$ cat config.mk
export PLATFORM = asap7
export DESIGN_NAME = sdram_ctrl_cmd
export DESIGN_NICKNAME = d
export VERILOG_FILES = /design/src/rtl/sdram_ctrl_cmd_pkg.sv /design/src/rtl/sdram_ctrl_cmd_reftimer.sv /design/src/rtl/sdram_ctrl_cmd.sv
export SDC_FILE = /design/constraint.sdc
export NUM_CORES = 1
export LEC_CHECK = 0
export BUFFER_PORTS_ARGS = -buffer_cell BUFx3_ASAP7_75t_R
export CORE_MARGIN = 1
export CORE_UTILIZATION = 55
export CORNER = TC
export CTS_CLUSTER_SIZE = 30
export DETAILED_ROUTE_END_ITERATION = 10
export GPL_ROUTABILITY_DRIVEN = 0
export GPL_TIMING_DRIVEN = 0
export PLACE_DENSITY = 0.92
export SLEW_MARGIN = 20
export SYNTH_ARGS = -nofsm -noshare
export SYNTH_HDL_FRONTEND = slang
export SYNTH_SLANG_ARGS = --single-unit
$ cat constraint.sdc
# times in ps, capacitances in fF
create_clock -name clk -period 490 [get_ports clk]
set_clock_uncertainty 5 [all_clocks]
set_input_delay 49 -clock clk [delete_from_list [all_inputs] [get_ports clk]]
set_output_delay 49 -clock clk [all_outputs]
set_load 2 [all_outputs]
$ cat src/rtl/sdram_ctrl_cmd_pkg.sv
// Shared definitions for the SDRAM command controller: pin command codes,
// FSM state encoding and mode-register field positions.
package sdram_ctrl_cmd_pkg;

  // {cs_n, ras_n, cas_n, we_n}
  localparam logic [3:0] CMD_NOP = 4'b0111;
  localparam logic [3:0] CMD_ACT = 4'b0011;
  localparam logic [3:0] CMD_RD  = 4'b0101;
  localparam logic [3:0] CMD_WR  = 4'b0100;
  localparam logic [3:0] CMD_PRE = 4'b0010;
  localparam logic [3:0] CMD_REF = 4'b0001;
  localparam logic [3:0] CMD_MRS = 4'b0000;

  typedef enum logic [3:0] {
    ST_INIT_WAIT,
    ST_INIT_PRE,
    ST_INIT_REF1,
    ST_INIT_REF2,
    ST_INIT_MRS,
    ST_IDLE,
    ST_REFRESH,
    ST_ACTIVE,
    ST_RW,
    ST_CAS_WAIT,
    ST_RECOVER
  } state_e;

  localparam int         MR_BL_LSB = 0;
  localparam int         MR_BT_BIT = 3;
  localparam int         MR_CL_LSB = 4;
  localparam logic [2:0] MR_BL_1   = 3'b000;
  localparam logic       MR_BT_SEQ = 1'b0;

  // Address bit that selects all-bank precharge / auto-precharge.
  localparam int AP_BIT = 10;

  function automatic logic [12:0] mode_word(input int cas_lat);
    logic [12:0] mw;
    mw = '0;
    mw[MR_BL_LSB +: 3] = MR_BL_1;
    mw[MR_BT_BIT]      = MR_BT_SEQ;
    mw[MR_CL_LSB +: 3] = 3'(cas_lat);
    return mw;
  endfunction

  function automatic logic is_init_state(input state_e s);
    return s inside {ST_INIT_WAIT, ST_INIT_PRE, ST_INIT_REF1, ST_INIT_REF2, ST_INIT_MRS};
  endfunction

endpackage

$ cat src/rtl/sdram_ctrl_cmd_reftimer.sv
// Refresh interval timer with a sticky pending flag; an expiry while a
// request is already pending is absorbed.
module sdram_ctrl_reftimer #(
  parameter int INTERVAL = 780
) (
  input  logic clk,
  input  logic rst,
  input  logic enable,
  input  logic clear,
  output logic pending
);

  localparam int            RW   = $clog2(INTERVAL + 1);
  localparam logic [RW-1:0] LAST = RW'(INTERVAL - 1);

  logic [RW-1:0] cnt_q, cnt_d;
  logic          pending_q, pending_d;
  logic          expire;

  always_comb begin
    expire    = enable && (cnt_q == LAST);
    cnt_d     = cnt_q;
    if (enable) cnt_d = expire ? '0 : cnt_q + 1'b1;
    // A fresh expiry outranks a clear so a back-to-back request is not lost.
    pending_d = expire | (pending_q & ~clear);
  end

  always_ff @(posedge clk) begin
    if (!rst) begin
      cnt_q     <= '0;
      pending_q <= 1'b0;
    end else begin
      cnt_q     <= cnt_d;
      pending_q <= pending_d;
    end
  end

  // Expiry is visible the same cycle so IDLE can give refresh priority over acc.
  assign pending = pending_q | expire;

endmodule

$ cat src/rtl/sdram_ctrl_cmd.sv
// SDRAM command sequencer: power-up init, periodic refresh and single-beat
// read/write accesses with auto-precharge. All sd_* pins are registered.
module sdram_ctrl_cmd
  import sdram_ctrl_cmd_pkg::*;
#(
  parameter int CAS_LAT      = 2,
  parameter int T_RCD        = 2,
  parameter int T_RP         = 2,
  parameter int T_RFC        = 7,
  parameter int T_WR         = 2,
  parameter int REF_INTERVAL = 780,
  parameter int INIT_CYCLES  = 20000
) (
  input  logic        clk,
  input  logic        rst,
  input  logic        acc,
  input  logic        we,
  input  logic [1:0]  ba,
  input  logic [12:0] row_addr,
  input  logic [8:0]  col_addr,
  input  logic [31:0] data,
  input  logic [3:0]  mask,
  output logic        finish,
  output logic        busy,
  output logic        ref_o,
  output logic [31:0] rd_data,
  output logic        sd_cke,
  output logic [3:0]  sd_cmd,
  output logic [1:0]  sd_ba,
  output logic [12:0] sd_addr,
  output logic [3:0]  sd_dqm,
  output logic [31:0] sd_dq_o,
  output logic        sd_dq_oe,
  input  logic [31:0] sd_dq_i
);

  // Handshake: acc is sampled only while busy=0 (IDLE); once ACT is issued the
  // access runs to completion regardless of acc and ends with a one-cycle finish.

  localparam int            CW       = 16;
  localparam logic [CW-1:0] INIT_END = CW'(INIT_CYCLES);
  localparam logic [CW-1:0] RP_END   = CW'(T_RP - 1);
  localparam logic [CW-1:0] RFC_END  = CW'(T_RFC - 1);
  localparam logic [CW-1:0] RCD_END  = CW'(T_RCD - 1);
  localparam logic [CW-1:0] CL_END   = CW'(CAS_LAT - 1);
  localparam logic [CW-1:0] MRS_END  = CW'(1);
  localparam logic [CW-1:0] WREC_END = CW'(T_WR + T_RP - 1);

  state_e        state_q, state_d;
  logic [CW-1:0] cnt_q, cnt_d;

  logic        we_q, we_d;
  logic [1:0]  ba_q, ba_d;
  logic [8:0]  col_q, col_d;
  logic [31:0] data_q, data_d;
  logic [3:0]  mask_q, mask_d;

  logic        sd_cke_q, sd_cke_d;
  logic [3:0]  sd_cmd_q, sd_cmd_d;
  logic [1:0]  sd_ba_q, sd_ba_d;
  logic [12:0] sd_addr_q, sd_addr_d;
  logic [3:0]  sd_dqm_q, sd_dqm_d;
  logic [31:0] sd_dq_o_q, sd_dq_o_d;
  logic        sd_dq_oe_q, sd_dq_oe_d;
  logic        finish_q, finish_d;
  logic [31:0] rd_data_q, rd_data_d;

  logic ref_pending;
  logic ref_clear;

  sdram_ctrl_reftimer #(
    .INTERVAL(REF_INTERVAL)
  ) u_reftimer (
    .clk    (clk),
    .rst    (rst),
    .enable (!is_init_state(state_q)),
    .clear  (ref_clear),
    .pending(ref_pending)
  );

  always_comb begin
    state_d    = state_q;
    cnt_d      = cnt_q + CW'(1);
    we_d       = we_q;
    ba_d       = ba_q;
    col_d      = col_q;
    data_d     = data_q;
    mask_d     = mask_q;
    sd_cke_d   = 1'b1;
    sd_cmd_d   = CMD_NOP;
    sd_ba_d    = sd_ba_q;
    sd_addr_d  = sd_addr_q;
    sd_dqm_d   = 4'hF;
    sd_dq_o_d  = sd_dq_o_q;
    sd_dq_oe_d = 1'b0;
    finish_d   = 1'b0;
    rd_data_d  = rd_data_q;
    ref_clear  = 1'b0;

    case (state_q)
      ST_INIT_WAIT: begin
        if (cnt_q == INIT_END) begin
          sd_cmd_d          = CMD_PRE;
          sd_addr_d         = '0;
          sd_addr_d[AP_BIT] = 1'b1;
          cnt_d             = '0;
          state_d           = ST_INIT_PRE;
        end
      end
      ST_INIT_PRE: begin
        if (cnt_q == RP_END) begin
          sd_cmd_d = CMD_REF;
          cnt_d    = '0;
          state_d  = ST_INIT_REF1;
        end
      end
      ST_INIT_REF1: begin
        if (cnt_q == RFC_END) begin
          sd_cmd_d = CMD_REF;
          cnt_d    = '0;
          state_d  = ST_INIT_REF2;
        end
      end
      ST_INIT_REF2: begin
        if (cnt_q == RFC_END) begin
          sd_cmd_d  = CMD_MRS;
          sd_ba_d   = 2'b00;
          sd_addr_d = mode_word(CAS_LAT);
          cnt_d     = '0;
          state_d   = ST_INIT_MRS;
        end
      end
      ST_INIT_MRS: begin
        if (cnt_q == MRS_END) begin
          cnt_d   = '0;
          state_d = ST_IDLE;
        end
      end
      ST_IDLE: begin
        cnt_d = '0;
        if (ref_pending) begin
          sd_cmd_d = CMD_REF;
          state_d  = ST_REFRESH;
        end else if (acc) begin
          we_d      = we;
          ba_d      = ba;
          col_d     = col_addr;
          data_d    = data;
          mask_d    = mask;
          sd_cmd_d  = CMD_ACT;
          sd_ba_d   = ba;
          sd_addr_d = row_addr;
          state_d   = ST_ACTIVE;
        end
      end
      ST_REFRESH: begin
        if (cnt_q == RFC_END) begin
          ref_clear = 1'b1;
          cnt_d     = '0;
          state_d   = ST_IDLE;
        end
      end
      ST_ACTIVE: begin
        if (cnt_q == RCD_END) begin
          sd_cmd_d          = we_q ? CMD_WR : CMD_RD;
          sd_ba_d           = ba_q;
          sd_addr_d         = '0;
          sd_addr_d[AP_BIT] = 1'b1;
          sd_addr_d[8:0]    = col_q;
          sd_dqm_d          = mask_q;
          if (we_q) begin
            sd_dq_o_d  = data_q;
            sd_dq_oe_d = 1'b1;
          end
          state_d = ST_RW;
        end
      end
      ST_RW: begin
        cnt_d = '0;
        if (we_q) begin
          finish_d = 1'b1;
          state_d  = ST_RECOVER;
        end else begin
          state_d = ST_CAS_WAIT;
        end
      end
      ST_CAS_WAIT: begin
        if (cnt_q == CL_END) begin
          rd_data_d = sd_dq_i;
          finish_d  = 1'b1;
          cnt_d     = '0;
          state_d   = ST_RECOVER;
        end
      end
      ST_RECOVER: begin
        // Writes also cover write recovery before the auto-precharge starts.
        if (cnt_q == (we_q ? WREC_END : RP_END)) begin
          cnt_d   = '0;
          state_d = ST_IDLE;
        end
      end
      default: begin
        cnt_d   = '0;
        state_d = ST_INIT_WAIT;
      end
    endcase
  end

  always_ff @(posedge clk) begin
    if (!rst) begin
      state_q    <= ST_INIT_WAIT;
      cnt_q      <= '0;
      we_q       <= 1'b0;
      ba_q       <= 2'b00;
      col_q      <= '0;
      data_q     <= '0;
      mask_q     <= 4'h0;
      sd_cke_q   <= 1'b0;
      sd_cmd_q   <= CMD_NOP;
      sd_ba_q    <= 2'b00;
      sd_addr_q  <= '0;
      sd_dqm_q   <= 4'hF;
      sd_dq_o_q  <= '0;
      sd_dq_oe_q <= 1'b0;
      finish_q   <= 1'b0;
      rd_data_q  <= '0;
    end else begin
      state_q    <= state_d;
      cnt_q      <= cnt_d;
      we_q       <= we_d;
      ba_q       <= ba_d;
      col_q      <= col_d;
      data_q     <= data_d;
      mask_q     <= mask_d;
      sd_cke_q   <= sd_cke_d;
      sd_cmd_q   <= sd_cmd_d;
      sd_ba_q    <= sd_ba_d;
      sd_addr_q  <= sd_addr_d;
      sd_dqm_q   <= sd_dqm_d;
      sd_dq_o_q  <= sd_dq_o_d;
      sd_dq_oe_q <= sd_dq_oe_d;
      finish_q   <= finish_d;
      rd_data_q  <= rd_data_d;
    end
  end

  assign busy     = (state_q != ST_IDLE);
  assign ref_o    = ref_pending;
  assign finish   = finish_q;
  assign rd_data  = rd_data_q;
  assign sd_cke   = sd_cke_q;
  assign sd_cmd   = sd_cmd_q;
  assign sd_ba    = sd_ba_q;
  assign sd_addr  = sd_addr_q;
  assign sd_dqm   = sd_dqm_q;
  assign sd_dq_o  = sd_dq_o_q;
  assign sd_dq_oe = sd_dq_oe_q;

endmodule

$ cat asap7_excerpts/config.mk
# From asap7/config.mk (excerpt)
# A value set with ?= is a default, which the design's own settings replace.
export DONT_USE_CELLS          = *x1p*_ASAP7* *xp*_ASAP7*
export DONT_USE_CELLS          += SDF* ICG*
export IO_PLACER_H             ?= M4
export IO_PLACER_V             ?= M5
export MIN_ROUTING_LAYER       ?= M2
export MIN_CLK_ROUTING_LAYER   ?= M4
export MAX_ROUTING_LAYER       ?= M7
$ cat asap7_excerpts/tech.lef
# From asap7/lef/asap7_tech_1x_201209.lef (excerpt)
LAYER M1
  TYPE ROUTING ;
  DIRECTION VERTICAL ;
  PITCH 0.036 ;
  WIDTH 0.018 ;
END M1
LAYER M2
  TYPE ROUTING ;
  DIRECTION HORIZONTAL ;
  WIDTH 0.018 ;
  PITCH 0.045 0.036 ;
END M2
LAYER M3
  TYPE ROUTING ;
  DIRECTION VERTICAL ;
  PITCH 0.036 ;
  WIDTH 0.018 ;
END M3
LAYER M4
  TYPE ROUTING ;
  DIRECTION HORIZONTAL ;
  PITCH 0.048 ;
  WIDTH 0.024 ;
END M4
LAYER M5
  TYPE ROUTING ;
  DIRECTION VERTICAL ;
  PITCH 0.048 ;
  WIDTH 0.024 ;
END M5
LAYER M6
  TYPE ROUTING ;
  DIRECTION HORIZONTAL ;
  PITCH 0.064 ;
  WIDTH 0.032 ;
END M6
LAYER M7
  TYPE ROUTING ;
  DIRECTION VERTICAL ;
  PITCH 0.064 ;
  WIDTH 0.032 ;
  TYPE ROUTING ;
  DIRECTION VERTICAL ;
END M7
# From asap7/lef/asap7sc7p5t_28_R_1x_220121a.lef (excerpt)
SITE asap7sc7p5t
  CLASS CORE ;
  SIZE 0.054 BY 0.270 ;
END asap7sc7p5t
$ cat asap7_excerpts/setRC.tcl
# From asap7/setRC.tcl (excerpt)
# Resistance in kohm and capacitance in fF, per um of wire. Final timing uses extracted values instead.
set_layer_rc -layer M2 -resistance 4.62311E-02 -capacitance 1.84542E-01
set_layer_rc -layer M3 -resistance 3.63251E-02 -capacitance 1.53955E-01
set_layer_rc -layer M4 -resistance 2.03083E-02 -capacitance 1.89434E-01
set_layer_rc -layer M5 -resistance 1.93005E-02 -capacitance 1.71593E-01
set_layer_rc -layer M6 -resistance 1.18619E-02 -capacitance 1.76146E-01
set_layer_rc -layer M7 -resistance 1.25311E-02 -capacitance 1.47030E-01
set_wire_rc -signal -resistance 3.23151E-02 -capacitance 1.73323E-01
set_wire_rc -clock -resistance 5.13971E-02 -capacitance 1.44549E-01
$ cat asap7_excerpts/cells.lib
/* An excerpt, not the whole library; the values are those that the flow read. It holds, for a
   selection of cell families, the type with the most total area after synthesis (run 1). Some cells
   of the worst setup path after synthesis (run 1) are included. Some of that path's arcs have their
   delay table, with only the index points near the path's slews and loads. Where several tables fit
   an arc's edges, the slowest sets its delay; tables that set no delay on this path are left out.
   Units and nominal conditions, the same in each file, are given once. Other cells, attributes and
   tables are omitted. */
/* asap7/lib/NLDM/asap7sc7p5t_INVBUF_RVT_TT_nldm_220122.lib.gz */
library (asap7sc7p5t_INVBUF_RVT_TT_nldm_211120) {
  delay_model : table_lookup;
  capacitive_load_unit (1,ff);
  leakage_power_unit : "1pW";
  time_unit : "1ps";
  voltage_unit : "1V";
  nom_temperature : 25;
  nom_voltage : 0.7;
  operating_conditions (PVT_0P7V_25C) {
    process : 1;
    temperature : 25;
    voltage : 0.7;
  }
  cell (BUFx2_ASAP7_75t_R) {
    area : 0.0729;
    leakage_power () {
      value : 136.426;
    }
    pin (Y) {
      direction : output;
      function : "A";
    }
    pin (A) {
      direction : input;
      capacitance : 0.534279;
      rise_capacitance : 0.534279;
      fall_capacitance : 0.53423;
    }
  }
  cell (INVx1_ASAP7_75t_R) {
    area : 0.04374;
    leakage_power () {
      value : 51.1588;
    }
    pin (Y) {
      direction : output;
      function : "!A";
    }
    pin (A) {
      direction : input;
      capacitance : 0.619928;
      rise_capacitance : 0.619928;
      fall_capacitance : 0.619647;
    }
  }
}
/* asap7/lib/NLDM/asap7sc7p5t_OA_RVT_TT_nldm_211120.lib.gz */
library (asap7sc7p5t_OA_RVT_TT_nldm_211120) {
  cell (OA211x2_ASAP7_75t_R) {
    area : 0.11664;
    leakage_power () {
      value : 158.446;
    }
    pin (Y) {
      direction : output;
      function : "(A1 * B * C) + (A2 * B * C)";
    }
    pin (A1) {
      direction : input;
      capacitance : 0.488092;
      rise_capacitance : 0.483123;
      fall_capacitance : 0.488092;
    }
    pin (A2) {
      direction : input;
      capacitance : 0.516908;
      rise_capacitance : 0.516651;
      fall_capacitance : 0.516908;
    }
    pin (B) {
      direction : input;
      capacitance : 0.393812;
      rise_capacitance : 0.393812;
      fall_capacitance : 0.387549;
    }
    pin (C) {
      direction : input;
      capacitance : 0.404454;
      rise_capacitance : 0.404454;
      fall_capacitance : 0.395856;
    }
  }
}
/* asap7/lib/NLDM/asap7sc7p5t_SEQ_RVT_TT_nldm_220123.lib */
library (asap7sc7p5t_SEQ_RVT_TT_nldm_220123) {
  lu_table_template (delay_template_7x7) {
    variable_1 : input_net_transition;
    variable_2 : total_output_net_capacitance;
  }
  cell (DFFHQNx1_ASAP7_75t_R) {
    area : 0.2916;
    leakage_power () {
      value : 229.737;
    }
    pin (QN) {
      direction : output;
      function : "IQN";
      timing () {
        related_pin : "CLK";
        timing_sense : non_unate;
        timing_type : rising_edge;
        cell_fall (delay_template_7x7) {
          index_1 ("5, 10");
          index_2 ("2.88, 5.76");
          values ( \
            "58.9449, 71.3712", \
            "60.6831, 73.1098" \
          );
        }
      }
    }
    pin (CLK) {
      direction : input;
      capacitance : 0.474736;
      rise_capacitance : 0.474467;
      fall_capacitance : 0.474736;
    }
    pin (D) {
      direction : input;
      capacitance : 0.558822;
      rise_capacitance : 0.558822;
      fall_capacitance : 0.555706;
    }
    ff (IQN,IQNN) {
      clocked_on : "CLK";
      next_state : "!D";
    }
  }
}
/* asap7/lib/NLDM/asap7sc7p5t_SIMPLE_RVT_TT_nldm_211120.lib.gz */
library (asap7sc7p5t_SIMPLE_RVT_TT_nldm_211120) {
  lu_table_template (delay_template_7x7_x1) {
    variable_1 : input_net_transition;
    variable_2 : total_output_net_capacitance;
  }
  cell (AND2x2_ASAP7_75t_R) {
    area : 0.08748;
    pin (Y) {
      direction : output;
      function : "(A * B)";
      timing () {
        related_pin : "B";
        timing_sense : positive_unate;
        timing_type : combinational;
        cell_rise (delay_template_7x7_x1) {
          index_1 ("5, 10, 20");
          index_2 ("1.44, 2.88, 5.76");
          values ( \
            "19.3874, 22.9997, 29.2926", \
            "21.042, 24.6474, 30.9179", \
            "24.0901, 27.6689, 33.958" \
          );
        }
      }
    }
    pin (A) {
      direction : input;
      capacitance : 0.483326;
      rise_capacitance : 0.483326;
      fall_capacitance : 0.470103;
    }
    pin (B) {
      direction : input;
      capacitance : 0.526322;
      rise_capacitance : 0.526025;
      fall_capacitance : 0.526322;
    }
  }
  cell (NAND2x1_ASAP7_75t_R) {
    area : 0.08748;
    leakage_power () {
      value : 91.2355;
    }
    pin (Y) {
      direction : output;
      function : "(!A) + (!B)";
    }
    pin (A) {
      direction : input;
      capacitance : 0.990183;
      rise_capacitance : 0.990183;
      fall_capacitance : 0.953971;
    }
    pin (B) {
      direction : input;
      capacitance : 0.990331;
      rise_capacitance : 0.988843;
      fall_capacitance : 0.990331;
    }
  }
  cell (OR3x1_ASAP7_75t_R) {
    area : 0.08748;
    pin (Y) {
      direction : output;
      function : "(A) + (B) + (C)";
      timing () {
        related_pin : "C";
        timing_sense : positive_unate;
        timing_type : combinational;
        cell_fall (delay_template_7x7_x1) {
          index_1 ("20, 40, 80");
          index_2 ("1.44, 2.88, 5.76");
          values ( \
            "34.7543, 40.6799, 50.9759", \
            "38.4776, 44.4442, 54.7112", \
            "43.9123, 50.0861, 60.5315" \
          );
        }
      }
    }
    pin (A) {
      direction : input;
      capacitance : 0.591509;
      rise_capacitance : 0.591509;
      fall_capacitance : 0.589412;
    }
    pin (B) {
      direction : input;
      capacitance : 0.553062;
      rise_capacitance : 0.541743;
      fall_capacitance : 0.553062;
    }
    pin (C) {
      direction : input;
      capacitance : 0.553348;
      rise_capacitance : 0.540973;
      fall_capacitance : 0.553348;
    }
  }
  cell (OR5x1_ASAP7_75t_R) {
    area : 0.11664;
    pin (Y) {
      direction : output;
      function : "(A) + (B) + (C) + (D) + (E)";
      timing () {
        related_pin : "C";
        timing_sense : positive_unate;
        timing_type : combinational;
        cell_fall (delay_template_7x7_x1) {
          index_1 ("20, 40, 80");
          index_2 ("1.44, 2.88");
          values ( \
            "50.6988, 57.9767", \
            "54.5835, 61.8386", \
            "61.1034, 68.5777" \
          );
        }
      }
      timing () {
        related_pin : "E";
        timing_sense : positive_unate;
        timing_type : combinational;
        cell_fall (delay_template_7x7_x1) {
          index_1 ("10, 20, 40, 80");
          index_2 ("2.88, 5.76");
          values ( \
            "58.3369, 70.1981", \
            "60.2208, 72.0801", \
            "63.4548, 75.3126", \
            "68.4875, 80.4544" \
          );
        }
      }
    }
    pin (A) {
      direction : input;
      capacitance : 0.516661;
      rise_capacitance : 0.516661;
      fall_capacitance : 0.515297;
    }
    pin (B) {
      direction : input;
      capacitance : 0.469667;
      rise_capacitance : 0.458156;
      fall_capacitance : 0.469667;
    }
    pin (C) {
      direction : input;
      capacitance : 0.468006;
      rise_capacitance : 0.456165;
      fall_capacitance : 0.468006;
    }
    pin (D) {
      direction : input;
      capacitance : 0.468636;
      rise_capacitance : 0.457041;
      fall_capacitance : 0.468636;
    }
    pin (E) {
      direction : input;
      capacitance : 0.505944;
      rise_capacitance : 0.493509;
      fall_capacitance : 0.505944;
    }
  }
  cell (XOR2x2_ASAP7_75t_R) {
    area : 0.16038;
    pin (Y) {
      direction : output;
      function : "(A * !B) + (!A * B)";
      timing () {
        related_pin : "B";
        timing_sense : negative_unate;
        timing_type : combinational;
        when : "A";
        cell_rise (delay_template_7x7_x1) {
          index_1 ("20, 40, 80");
          index_2 ("1.44, 2.88");
          values ( \
            "37.7394, 41.5295", \
            "43.6157, 47.4716", \
            "52.0016, 55.7896" \
          );
        }
      }
    }
    pin (A) {
      direction : input;
      capacitance : 0.920837;
      rise_capacitance : 0.839147;
      fall_capacitance : 0.920837;
    }
    pin (B) {
      direction : input;
      capacitance : 0.972031;
      rise_capacitance : 0.972031;
      fall_capacitance : 0.964337;
    }
  }
}
* Use of the excerpt's cells after synthesis (run 1)
** Instances and area
- DFFHQNx1 :: count 168, total area 48.989 um^2
- OA211x2 :: count 131, total area 15.280 um^2
- NAND2x1 :: count 109, total area 9.535 um^2
- INVx1 :: count 152, total area 6.648 um^2
- BUFx2 :: count 50, total area 3.645 um^2
- AND2x2 :: count 18, total area 1.575 um^2
- OR3x1 :: count 17, total area 1.487 um^2
- XOR2x2 :: count 6, total area 0.962 um^2
- OR5x1 :: count 3, total area 0.350 um^2
- other types (27) :: count 182, total area 18.939 um^2
- total :: count 836, total area 107.411 um^2

* Slew, load and delay along the worst setup path after synthesis (run 1)
No wires, ideal clock.
** Start of the path
- Kind :: register to register
- Clock arrival at the launching flip-flop :: 0.0 ps
** Arc by arc
- DFFHQNx1 :: timing arc CLK->QN, edge in and out rise->fall, input slew 0.0 ps, fanout 6, load 4.33 fF, cell delay 63.5 ps
- OR5x1 :: timing arc C->Y, edge in and out fall->fall, input slew 44.1 ps, fanout 4, load 2.60 fF, cell delay 61.1 ps
- OR3x1 :: timing arc C->Y, edge in and out fall->fall, input slew 29.7 ps, fanout 5, load 3.52 fF, cell delay 44.8 ps
- OR5x1 :: timing arc E->Y, edge in and out fall->fall, input slew 30.8 ps, fanout 5, load 3.58 fF, cell delay 64.8 ps
- OR4x1 :: timing arc D->Y, edge in and out fall->fall, input slew 36.2 ps, fanout 4, load 3.01 fF, cell delay 53.4 ps
- XOR2x2 :: timing arc B->Y, edge in and out fall->rise, input slew 29.7 ps, fanout 1, load 0.53 fF, cell delay 38.2 ps
- AND2x2 :: timing arc B->Y, edge in and out rise->rise, input slew 9.6 ps, fanout 1, load 0.56 fF, cell delay 18.7 ps
** End of the path
- Data arrival time :: 344.5 ps
- Required time :: 467.7 ps
- Setup slack :: 123.2 ps

==> results of run 1 <==
cells by family after synthesis:
group,synth area share (%)
AO/OA/AOI/OAI,20.90
XOR/XNOR,1.493
buffers and inverters,10.34
flip-flops,45.61
other,0.04072
AND/OR/NAND/NOR,21.61
cell usage in the layout (no fill, tap or decap), types with 2 or more instances in the layout:
cell type  netlist  final
OA211x2        131    131
AO21x1          12     12
DFFHQNx1       168    168
BUFx3            8    194
INVx1          152    152
AND5x1           7      7
AND3x1          30     30
OA22x2           9      9
BUFx4f           1      4
AO31x2           2      2
OA21x2          11     11
XNOR2x2          4      4
OR4x1           11     11
BUFx24           0      2
OR3x1           17     17
NOR2x1          11     11
NAND2x1        109    109
INVx5            0      2
OR5x1            3      3
INVx6            0      2
AO22x1           2      2
INVx3            0      5
AND4x1           8      8
AOI21x1          4      4
BUFx2           50    101
XOR2x2           6      6
AND2x2          18     18
BUFx10           0     16
OR2x2           40     40
OAI21x1         11     11
flip-flops by register name (all words and copies together) (netlist names):
register / flops
cnt_q: 16
rd_data: 32
ba_q: 2
we_q: 1
sd_dq_o: 32
data_q: 32
state_q: 4
u_reftimer.cnt_q: 10
sd_addr: 13
finish: 1
sd_dqm: 4
mask_q: 4
sd_dq_oe: 1
sd_cke: 1
sd_cmd: 3
col_q: 9
sd_ba: 2
u_reftimer.pending_q: 1
worst reg2reg max path, stage by stage (launching register included):
cell	delay (ps)
DFFHQNx1	71
INVx1	48
AND2x2	36
AND3x1	48
INVx1	33
OR3x1	35
BUFx3	26
BUFx3	34
BUFx2	37
OA211x2	38
cells in the mapped netlist (all sizes together) (9+ instances only):
cell type and number:
OR3 17, DFFHQN 168, OA21 11, INV 152, AND2 18, OA211 131
OA22 9, AO21 12, NOR2 11, OAI21 11, AND3 31, BUF 59
NAND2 109, OR4 11, OR2 40
worst paths after layout:
kind / start / to / slack (ps) / cells past startpoint
worst max-delay path: state_q[0] / busy / 44 / 6
worst min-delay path: sd_dq_i[6] / rd_data[6] / 6 / 3
worst max register to register: state_q[0] / col_q[0] / 72 / 9
worst min register to register: mask_q[0] / sd_dqm[0] / 42 / 1
metrics by stage:
stage	setup slack [ps]	power, uW	util [%]	cells
final	44.20	818.6	70.85	1207
after global routing	31.24	832.0	70.85	1207
after CTS	49.12	820.4	70.85	1207
after detailed placement	85.51	456.1	66.02	1124
after global placement	84.86	456.0	66.02	1124
after floorplan	123.2	435.1	-	836
power breakdown:
group | total (uW) | switching, uW | internal [uW]
Clock | 369 | 164 | 205
Sequential | 407 | 0.479 | 407
Combinational | 42.2 | 16.7 | 25.3
Total | 819 | 181 | 638
cell type report:
| class | instances | share of cell area [%] |
|---|---|---|
| repair buffers | 237 | 14.71 |
| clock inverters | 10 | 0.6973 |
| multi-input cells | 456 | 34.78 |
| inverters | 152 | 4.892 |
| well taps | 102 | 2.188 |
| tie cells | 1 | 0.03218 |
| flip-flops and latches | 168 | 36.04 |
| clock buffers | 22 | 3.379 |
| plain buffers | 59 | 3.283 |
metal layers:
metal,routed length (um),vias to the layer above
M4,279,135
M7,0,-
M1,-,3282
M6,0,2
M5,138,2
M2,835,4313
M3,1220,604
==> impl_metrics.env, run 1 <==
export IMPL_status="completed"
export IMPL_groute_layer_m2_usage_pct=24.66
export IMPL_worst_skew_pair_late_latency_ps=85
export IMPL_ctsResizeCount=0
export IMPL_mappedNetlistNets=932
export IMPL_post_cts_repair_setup_buffers=0
export IMPL_routed_wire_length_per_instance_um=2.050
export IMPL_synth_ff_type="DFFHQNx1"
export IMPL_final_layout_size_suffix_gt1_share_pct=50.05
export IMPL_pwr_density_cell_mw_per_mm2=6023
export IMPL_cts_max_level=4
export IMPL_post_synth_main_area_contributors="DFFHQNx1 (46%), OA211x2 (14%), NAND2x1 (8.9%)"
export IMPL_std_cell_rows=51
export IMPL_area_of_combinational_cells_with_multiple_inputs_sq_um=47.27
export IMPL_critical_path_top_delay_family="buffers and inverters"
export IMPL_via_per_inst=6.908
export IMPL_report_final_slew_viol_count=0
export IMPL_clock_tree_from_tritoncts="built"
export IMPL_groute_layer_m3_usage_pct=23.66
export IMPL_initial_utilization_pct=55.99
export IMPL_cp_required_ps=436
export IMPL_final_period_utilization_pct=90.98
export IMPL_tightestPinTransition_ps=82.21
export IMPL_num_fill_cells=809
export IMPL_final_seq_area_sq_um=48.99
export IMPL_grt_first_pass_wirelength_um=3882
export IMPL_ys_ff_latch=168
export IMPL_yosys_cell_types_count=36
export IMPL_groute_usage_overall_pct=11.55
export IMPL_clk_root_buffer_cell="BUFx4"
export IMPL_p_leak_uw=0.1491
export IMPL_placedInstanceArea_sq_um=126.7
export IMPL_antenna_cells=0
export IMPL_timing_critical_path_fanout_max=10
export IMPL_critPathLaunchType="flop"
export IMPL_cts_sink_count=168
export IMPL_first_global_vias=7930
export IMPL_die_x_um=15.97
export IMPL_ioPinCount=188
export IMPL_grt_util_m4_pct=3.357
export IMPL_drt_pass1_iterations=4
export IMPL_final_hold_viol_count=0
export IMPL_fp_dieH_um=15.97
export IMPL_hpwlAfterDp_um=1780
export IMPL_slew_headroom_pct=74.31
export IMPL_grt_setup_unrepaired="no"
export IMPL_floorplan_core_area_sq_um=191.8
export IMPL_cp_data_arrival_time_ps=392
export IMPL_fin_worst_hold_slack_ps=5.874
export IMPL_flow_area_growth_from_synthesis_pct=26.54
export IMPL_ctsHoldBuffers=51
export IMPL_timing_critical_path_cells="INVx1, AND2x2, AND3x1, INVx1, BUFx2, BUFx3"
export IMPL_class_of_the_tightest_hold_or_removal_check="input pin to flop"
export IMPL_end_kind="output pin"
export IMPL_post_route_min_period_ps=445.8
export IMPL_cp_buffers_inverters=4
export IMPL_final_net_count=1188
export IMPL_clk_path_buf_depth=2
export IMPL_grt_max_degree=17
export IMPL_final_number_of_setup_violating_endpoints=0
export IMPL_fp_dieArea_sq_um=255.2
export IMPL_cts_buffers=17
export IMPL_totalWireLength_um=2474
export IMPL_synth_area_sq_um=107.4
export IMPL_grt_busiest_layer="M2"
export IMPL_antenna_left=0
export IMPL_place_port_buffers=186
export IMPL_critical_path_top_cell_by_count="INVx1"
export IMPL_synth_largest_type_area_fraction_pct=45.61
export IMPL_async_reset_ff_share_pct=0
export IMPL_peakVddDrop_v=0.002535
export IMPL_fin_area_sq_um=135.9
export IMPL_overall_via_count_from_detail_route=8338
export IMPL_syn_instance_count=836
export IMPL_cap_viol_max_count=0
export IMPL_synth_warnings=1
export IMPL_cts_clk_slew_worst_paths_ps=19
export IMPL_detail_route_iter0_violations=274
export IMPL_timing_critical_path_slowest_cell_delay_ps=71
export IMPL_critPathKind="flop to output pin"
export IMPL_total_congestion_overflow_after_global_routing=0
export IMPL_route_detailed_drc=0
export IMPL_setup_total_negative_slack_ps=0
export IMPL_synth_sequential_area_ratio_pct=45.61
export IMPL_worst_path_max_delay_cell="DFFHQNx1"
export IMPL_fmaxAchievable_mhz=2243
export IMPL_yosys_top_cell_by_area="DFFHQNx1"
export IMPL_synthesis_area_per_instance_sq_um=0.1285
(Power assumes the default switching activity.)
==> inputs of run 2 (changes only) <==
- CORE_ASPECT_RATIO: default -> 1.25
- SYNTH_HIERARCHICAL: default -> 1
- SYNTH_MINIMUM_KEEP_SIZE: default -> 0
==> run 2 against run 1 <==
Net effect: sequential share of layout area is 1.2 points lower; sequential power up 16%; synthesized cell count fell by 0.84%; worst setup slack lost 32 ps; combinational power increased to 7.9 times the previous value; clock-buffer cell count rose by 1; utilization rose by 2.9 points; critical path type is now flop to flop; largest cell class unchanged.
==> impl_metrics.env, run 2 <==
export IMPL_status="completed"
export IMPL_yosys_cell_types_count=34
export IMPL_yosys_top_cell_by_area="DFFHQNx1"
export IMPL_grt_max_degree=18
export IMPL_most_common_layout_cells="BUFx3 (192), DFFHQNx1 (168), INVx1 (153)"
export IMPL_power_share_of_the_clock_group_pct=34.2
export IMPL_antenna_cells=0
export IMPL_totalWireLength_um=2519
export IMPL_cts_clk_slew_worst_paths_ps=18
export IMPL_synth_ff_type="DFFHQNx1"
export IMPL_synth_area_sq_um=105.9
export IMPL_class_of_the_tightest_hold_or_removal_check="input pin to flop"
export IMPL_cp_required_ps=564
export IMPL_most_common_cell_in_the_synthesized_netlist="DFFHQNx1"
export IMPL_netSwitchingFraction_pct=28.20
export IMPL_slew_headroom_pct=79.07
export IMPL_critPathLaunchType="flop"
export IMPL_post_route_min_period_ps=477.9
export IMPL_cts_buffers=17
export IMPL_synthesis_area_per_instance_sq_um=0.1278
export IMPL_final_layout_size_suffix_gt1_share_pct=48.60
export IMPL_die_x_um=14.41
export IMPL_final_seq_area_sq_um=48.99
export IMPL_floorplan_core_area_sq_um=190.3
export IMPL_final_number_of_setup_violating_endpoints=0
export IMPL_ys_ff_latch=168
export IMPL_cp_data_arrival_time_ps=552
export IMPL_fmaxAchievable_mhz=2092
export IMPL_tightestPinTransition_ps=66.99
export IMPL_power_net_switching_uw=344.5
export IMPL_place_worst_setup_slack_ps=-45.75
export IMPL_synth_sequential_area_ratio_pct=46.25
export IMPL_pwr_density_cell_mw_per_mm2=8700
export IMPL_grt_setup_unrepaired="no"
export IMPL_finalWorstSetupSlack_ps=12.06
export IMPL_p_int_uw=877.1
export IMPL_post_synth_main_area_contributors="DFFHQNx1 (46%), OA211x2 (15%), NAND2x1 (8.0%)"
export IMPL_dp_cells=1128
export IMPL_seq_power_share_pct=38.6
export IMPL_clk_root_buffer_cell="BUFx4"
export IMPL_p_leak_uw=0.1471
export IMPL_final_common_cell="BUFx3"
export IMPL_worst_path_max_delay_cell="DFFHQNx1"
export IMPL_hpwlAfterDp_um=1812
export IMPL_end_kind="flop"
export IMPL_routed_wire_length_per_instance_um=2.009
export IMPL_worst_skew_pair_late_latency_ps=87
export IMPL_mappedNetlistNets=925
export IMPL_detail_route_iter0_violations=212
export IMPL_report_final_slew_viol_count=0
export IMPL_clock_tree_from_tritoncts="built"
export IMPL_via_per_inst=6.892
export IMPL_syn_instance_count=829
export IMPL_power_total_uw=1222
export IMPL_cts_sink_count=168
export IMPL_total_congestion_overflow_after_global_routing=0
export IMPL_std_cell_rows=57
export IMPL_fp_dieArea_sq_um=252.4
export IMPL_synth_warnings=33
export IMPL_groute_usage_overall_pct=11.97
export IMPL_place_port_buffers=185
export IMPL_power_combinational_fraction_pct=27.1
export IMPL_route_detailed_drc=0
export IMPL_grt_first_pass_wirelength_um=3885
export IMPL_timing_critical_path_slowest_cell_delay_ps=68
export IMPL_cap_viol_max_count=0
export IMPL_antenna_left=0
export IMPL_async_reset_ff_share_pct=0
export IMPL_timing_critical_path_fanout_max=10
export IMPL_overall_via_count_from_detail_route=8643
export IMPL_timing_critical_path_cells="BUFx6f, NAND2x2, OA21x2, INVx1, OR4x1, OR3x1, NAND2x2, INVx1, AO21x1, AO21x1, AND3x1, AND2x2, BUFx2, AND3x1, OA21x2"
export IMPL_initial_utilization_pct=55.66
export IMPL_num_fill_cells=823
export IMPL_flow_area_growth_from_synthesis_pct=32.58
export IMPL_ioPinCount=188
export IMPL_fp_dieH_um=17.52
export IMPL_area_of_combinational_cells_with_multiple_inputs_sq_um=45.93
export IMPL_synth_top_cells_by_count="DFFHQNx1 (168), INVx1 (155), OA211x2 (133)"
export IMPL_critPathKind="flop to flop"
export IMPL_first_global_vias=8141
export IMPL_final_period_utilization_pct=97.54
export IMPL_cts_max_level=4
export IMPL_layoutNonFillerInstCount=1254
export IMPL_final_hold_viol_count=0
export IMPL_synth_largest_type_area_fraction_pct=46.25
export IMPL_final_net_count=1223
export IMPL_clk_path_buf_depth=2
export IMPL_peakVddDrop_v=0.004050
export IMPL_drt_pass1_iterations=4
==> run 2: changes by cell type after synthesis, moves of 3 or more <==
| cell | previous run | this run |
|---|---|---|
| OA22x2 | 9 | 1 |
| BUFx3 | 8 | 1 |
| AO21x1 | 12 | 61 |
| INVx1 | 152 | 155 |
| BUFx2 | 50 | 57 |
| NAND2x1 | 109 | 97 |
| OAI21x1 | 11 | 7 |
| NOR2x1 | 11 | 5 |
| OR3x1 | 17 | 20 |
| AO221x1 | 1 | 10 |
| OR4x1 | 11 | 6 |
| OR2x2 | 40 | 9 |
==> run 2: final timing paths <==
path	end	startpoint	cells after the start	slack [ps]
setup / recovery	sd_addr[11]	state_q[3]	15	12
hold / removal	rd_data[0]	sd_dq_i[0]	3	4
setup reg to reg	sd_addr[11]	state_q[3]	15	12
hold reg to reg	sd_dqm[3]	mask_q[3]	1	48
==> run 2: routing by layer <==
layer  routed length (um)  track usage, %
M7                      0               0
M6                      0               0
M5                    139           4.157
M4                    277           3.360
M3                   1275           25.82
M2                    827           24.91
==> run 2: worst max-delay path, delay by kind of cell (launching register included) <==
| family | cells | cell delay [ps] |
|---|---|---|
| and+or+nand+nor | 7 | 200 |
| AOI/OAI and AO/OA | 4 | 99 |
| buffers and inverters | 4 | 96 |
| DFF | 1 | 68 |
==> run 2: repair_timing <==
action                                 4_1_cts  5_1_grt
resized for setup                           10        1
hold buffers                                85        3
setup buffers                                2        4
setup endpoints to repair                   62       27
pin swaps                                    3        3
endpoints found under the hold margin       89        3
==> run 2: area by class of cell <==
cell class                      instances  share of cell area [%]
Clock buffer                           23                   3.872
Buffer                                 59                   3.260
Tie cell                                1                 0.03115
Timing Repair Buffer                  279                   16.47
Multi-Input combinational cell        446                   32.70
Inverter                              155                   4.848
Tap cell                              114                   2.367
Clock inverter                          9                   1.568
Sequential cell                       168                   34.88
==> run 2: logic make-up (layout without fill, tap and decap cells) <==
group,count (synthesis),in the layout,synth area share (%)
other cells,1,1,0.04129
compound gates,234,234,24.61
simple gates,206,206,17.67
xor+xnor,6,6,0.9085
buf+inv,214,525,10.52
flops,168,168,46.25
==> run 2: through the flow <==
stage / area, sq um / hold WS [ps] / utilization, % / TNS [ps]
2_1_floorplan: 105.9 / 33.39 / - / 0
3_3_place_gp: 125.4 / 47.11 / 65.91 / -1144
3_5_place_dp: 125.4 / 47.46 / 65.91 / -1449
4_1_cts: 139.8 / 0.1451 / 73.46 / 0
5_1_grt: 140.4 / 0.04708 / 73.79 / 0
6_report: 140.4 / 3.963 / 73.79 / 0
==> run 2: power groups by stage <==
stage,combinational (uW),clock [uW],sequential (uW)
2_1_floorplan,236,0,485
3_3_place_gp,299,0,486
3_5_place_dp,301,0,487
4_1_cts,323,419,472
5_1_grt,343,430,473
6_report,332,418,472
==> inputs of run 3 (changes only) <==
- CTS_BUF_LIST: default -> BUFx16f_ASAP7_75t_R
==> run 3 against run 2 <==
Net effect: worst setup slack improved by 6.4 ps; hold slack gained 5.6 ps; routed wire length down 5.0%; first-iteration DRC count grew 18%.
==> impl_metrics.env, run 3 (same netlist as run 2, synthesis figures left out) <==
export IMPL_final_hold_viol_count=0
export IMPL_end_kind="flop"
export IMPL_num_fill_cells=882
export IMPL_critPathKind="flop to flop"
export IMPL_final_number_of_setup_violating_endpoints=0
export IMPL_antenna_cells=0
export IMPL_worst_skew_pair_late_latency_ps=65
export IMPL_routed_wire_length_per_instance_um=2.053
export IMPL_slew_headroom_pct=79.91
export IMPL_status="completed"
export IMPL_pwr_density_cell_mw_per_mm2=9505
export IMPL_layoutNonFillerInstCount=1166
export IMPL_final_net_count=1135
export IMPL_critPathLaunchType="flop"
export IMPL_fin_area_sq_um=135.4
export IMPL_cts_buffers=17
export IMPL_class_of_the_tightest_hold_or_removal_check="input pin to flop"
export IMPL_fp_dieArea_sq_um=252.4
export IMPL_fp_dieH_um=17.52
export IMPL_grt_setup_unrepaired="no"
export IMPL_initial_utilization_pct=55.66
export IMPL_most_common_layout_cells="BUFx3 (191), DFFHQNx1 (168), INVx1 (152)"
export IMPL_std_cell_rows=57
export IMPL_total_congestion_overflow_after_global_routing=0
export IMPL_place_port_buffers=185
export IMPL_clk_root_buffer_cell="BUFx16f"
export IMPL_power_net_switching_uw=359.1
export IMPL_flow_area_growth_from_synthesis_pct=27.86
export IMPL_tightestPinTransition_ps=64.30
export IMPL_seq_power_share_pct=36.9
export IMPL_cts_sink_count=168
export IMPL_final_design_utilization_pct=71.16
export IMPL_placedInstanceArea_sq_um=125.4
export IMPL_ioPinCount=188
export IMPL_final_common_cell="BUFx3"
export IMPL_peakVddDrop_v=0.003260
export IMPL_final_layout_size_suffix_gt1_share_pct=44.39
export IMPL_groute_usage_overall_pct=11.52
export IMPL_detail_route_iter0_violations=251
export IMPL_p_int_uw=928.1
export IMPL_cap_viol_max_count=0
export IMPL_drt_pass1_iterations=4
export IMPL_cp_required_ps=536
export IMPL_netSwitchingFraction_pct=27.89
export IMPL_route_detailed_drc=0
export IMPL_post_route_min_period_ps=471.5
export IMPL_clk_path_buf_depth=2
export IMPL_dp_cells=1128
export IMPL_antenna_left=0
export IMPL_via_per_inst=7.057
export IMPL_floorplan_core_area_sq_um=190.3
export IMPL_final_period_utilization_pct=96.22
export IMPL_overall_via_count_from_detail_route=8228
export IMPL_cp_data_arrival_time_ps=518
export IMPL_totalWireLength_um=2394
export IMPL_clock_tree_from_tritoncts="built"
export IMPL_die_x_um=14.41
export IMPL_power_share_of_the_clock_group_pct=38.3
export IMPL_p_leak_uw=0.1435
export IMPL_fin_worst_hold_slack_ps=9.540
export IMPL_hpwlAfterDp_um=1812
export IMPL_grt_max_degree=18
export IMPL_first_global_vias=7669
export IMPL_grt_first_pass_wirelength_um=3708
export IMPL_power_combinational_fraction_pct=24.8
export IMPL_timing_critical_path_fanout_max=10
export IMPL_report_final_slew_viol_count=0
export IMPL_fmaxAchievable_mhz=2121
export IMPL_cts_max_level=4
export IMPL_cts_clk_slew_worst_paths_ps=14
## run 3: power groups by stage
stage,Sequential (uW),Clock (uW),Combinational (uW)
global route,476,506,330
floorplan,485,0,236
global placement,486,0,299
finish,475,493,319
detailed placement,487,0,301
CTS,476,495,309
## run 3: metal layers
| layer | global-route usage (%) | vias up | wire [um] |
|---|---|---|---|
| M6 | 0 | 2 | 2 |
| M1 | - | 3210 | - |
| M2 | 24.08 | 4238 | 785 |
| M4 | 3.251 | 148 | 265 |
| M7 | 0 | - | 0 |
| M5 | 5.794 | 5 | 177 |
| M3 | 23.42 | 625 | 1163 |
## run 3: worst max-delay path, stage by stage, from the launching register on
cell      delay (ps)
DFFHQNx1          64
INVx2             21
OR3x1             31
OA21x2            33
INVx2             15
OR4x1             45
OR3x1             43
NAND2x2           19
INVx1             12
AO21x1            24
AO21x1            23
AND3x1            23
AND2x2            26
BUFx2             32
AND3x1            23
OA21x2            23
## run 3: final cells by class
class                   count  area [sq um]  share of cell area, %
plain buffers              59         4.578                  3.380
clock buffers              21         6.736                  4.974
clock inverters            11         2.318                  1.712
inverters                 155         6.823                  5.038
multi-input cells         446         45.93                  33.91
flip-flops and latches    168         48.99                  36.17
well taps                 114         3.324                  2.455
tie cells                   1       0.04374                0.03230
repair buffers            191         16.69                  12.33
## run 3: what timing repair did
action,in CTS,in global routing
pin swaps,1,2
endpoints found under the hold margin,1,0
gates resized for setup,9,3
hold buffers,1,0
setup buffers,2,3
endpoints found under the setup margin,61,11
## run 3: final timing paths
check | startpoint | end | slack, ps | depth (start not counted)
max reg2reg | state_q[3] | sd_addr[11] | 19 | 15
max | state_q[3] | sd_addr[11] | 19 | 15
min | data[13] | data_q[13] | 10 | 2
min reg2reg | mask_q[3] | sd_dqm[3] | 48 | 1
## run 3: stage by stage
| step | total power [uW] | TNS, ps | setup slack (ps) |
|---|---|---|---|
| after floorplan | 720.7 | 0 | 0.2196 |
| after global placement | 785.3 | -1144 | -40.80 |
| after detailed placement | 787.9 | -1449 | -45.75 |
| after CTS | 1280 | 0 | 3.163 |
| after global routing | 1313 | 0 | 7.594 |
| final | 1287 | 0 | 18.51 |
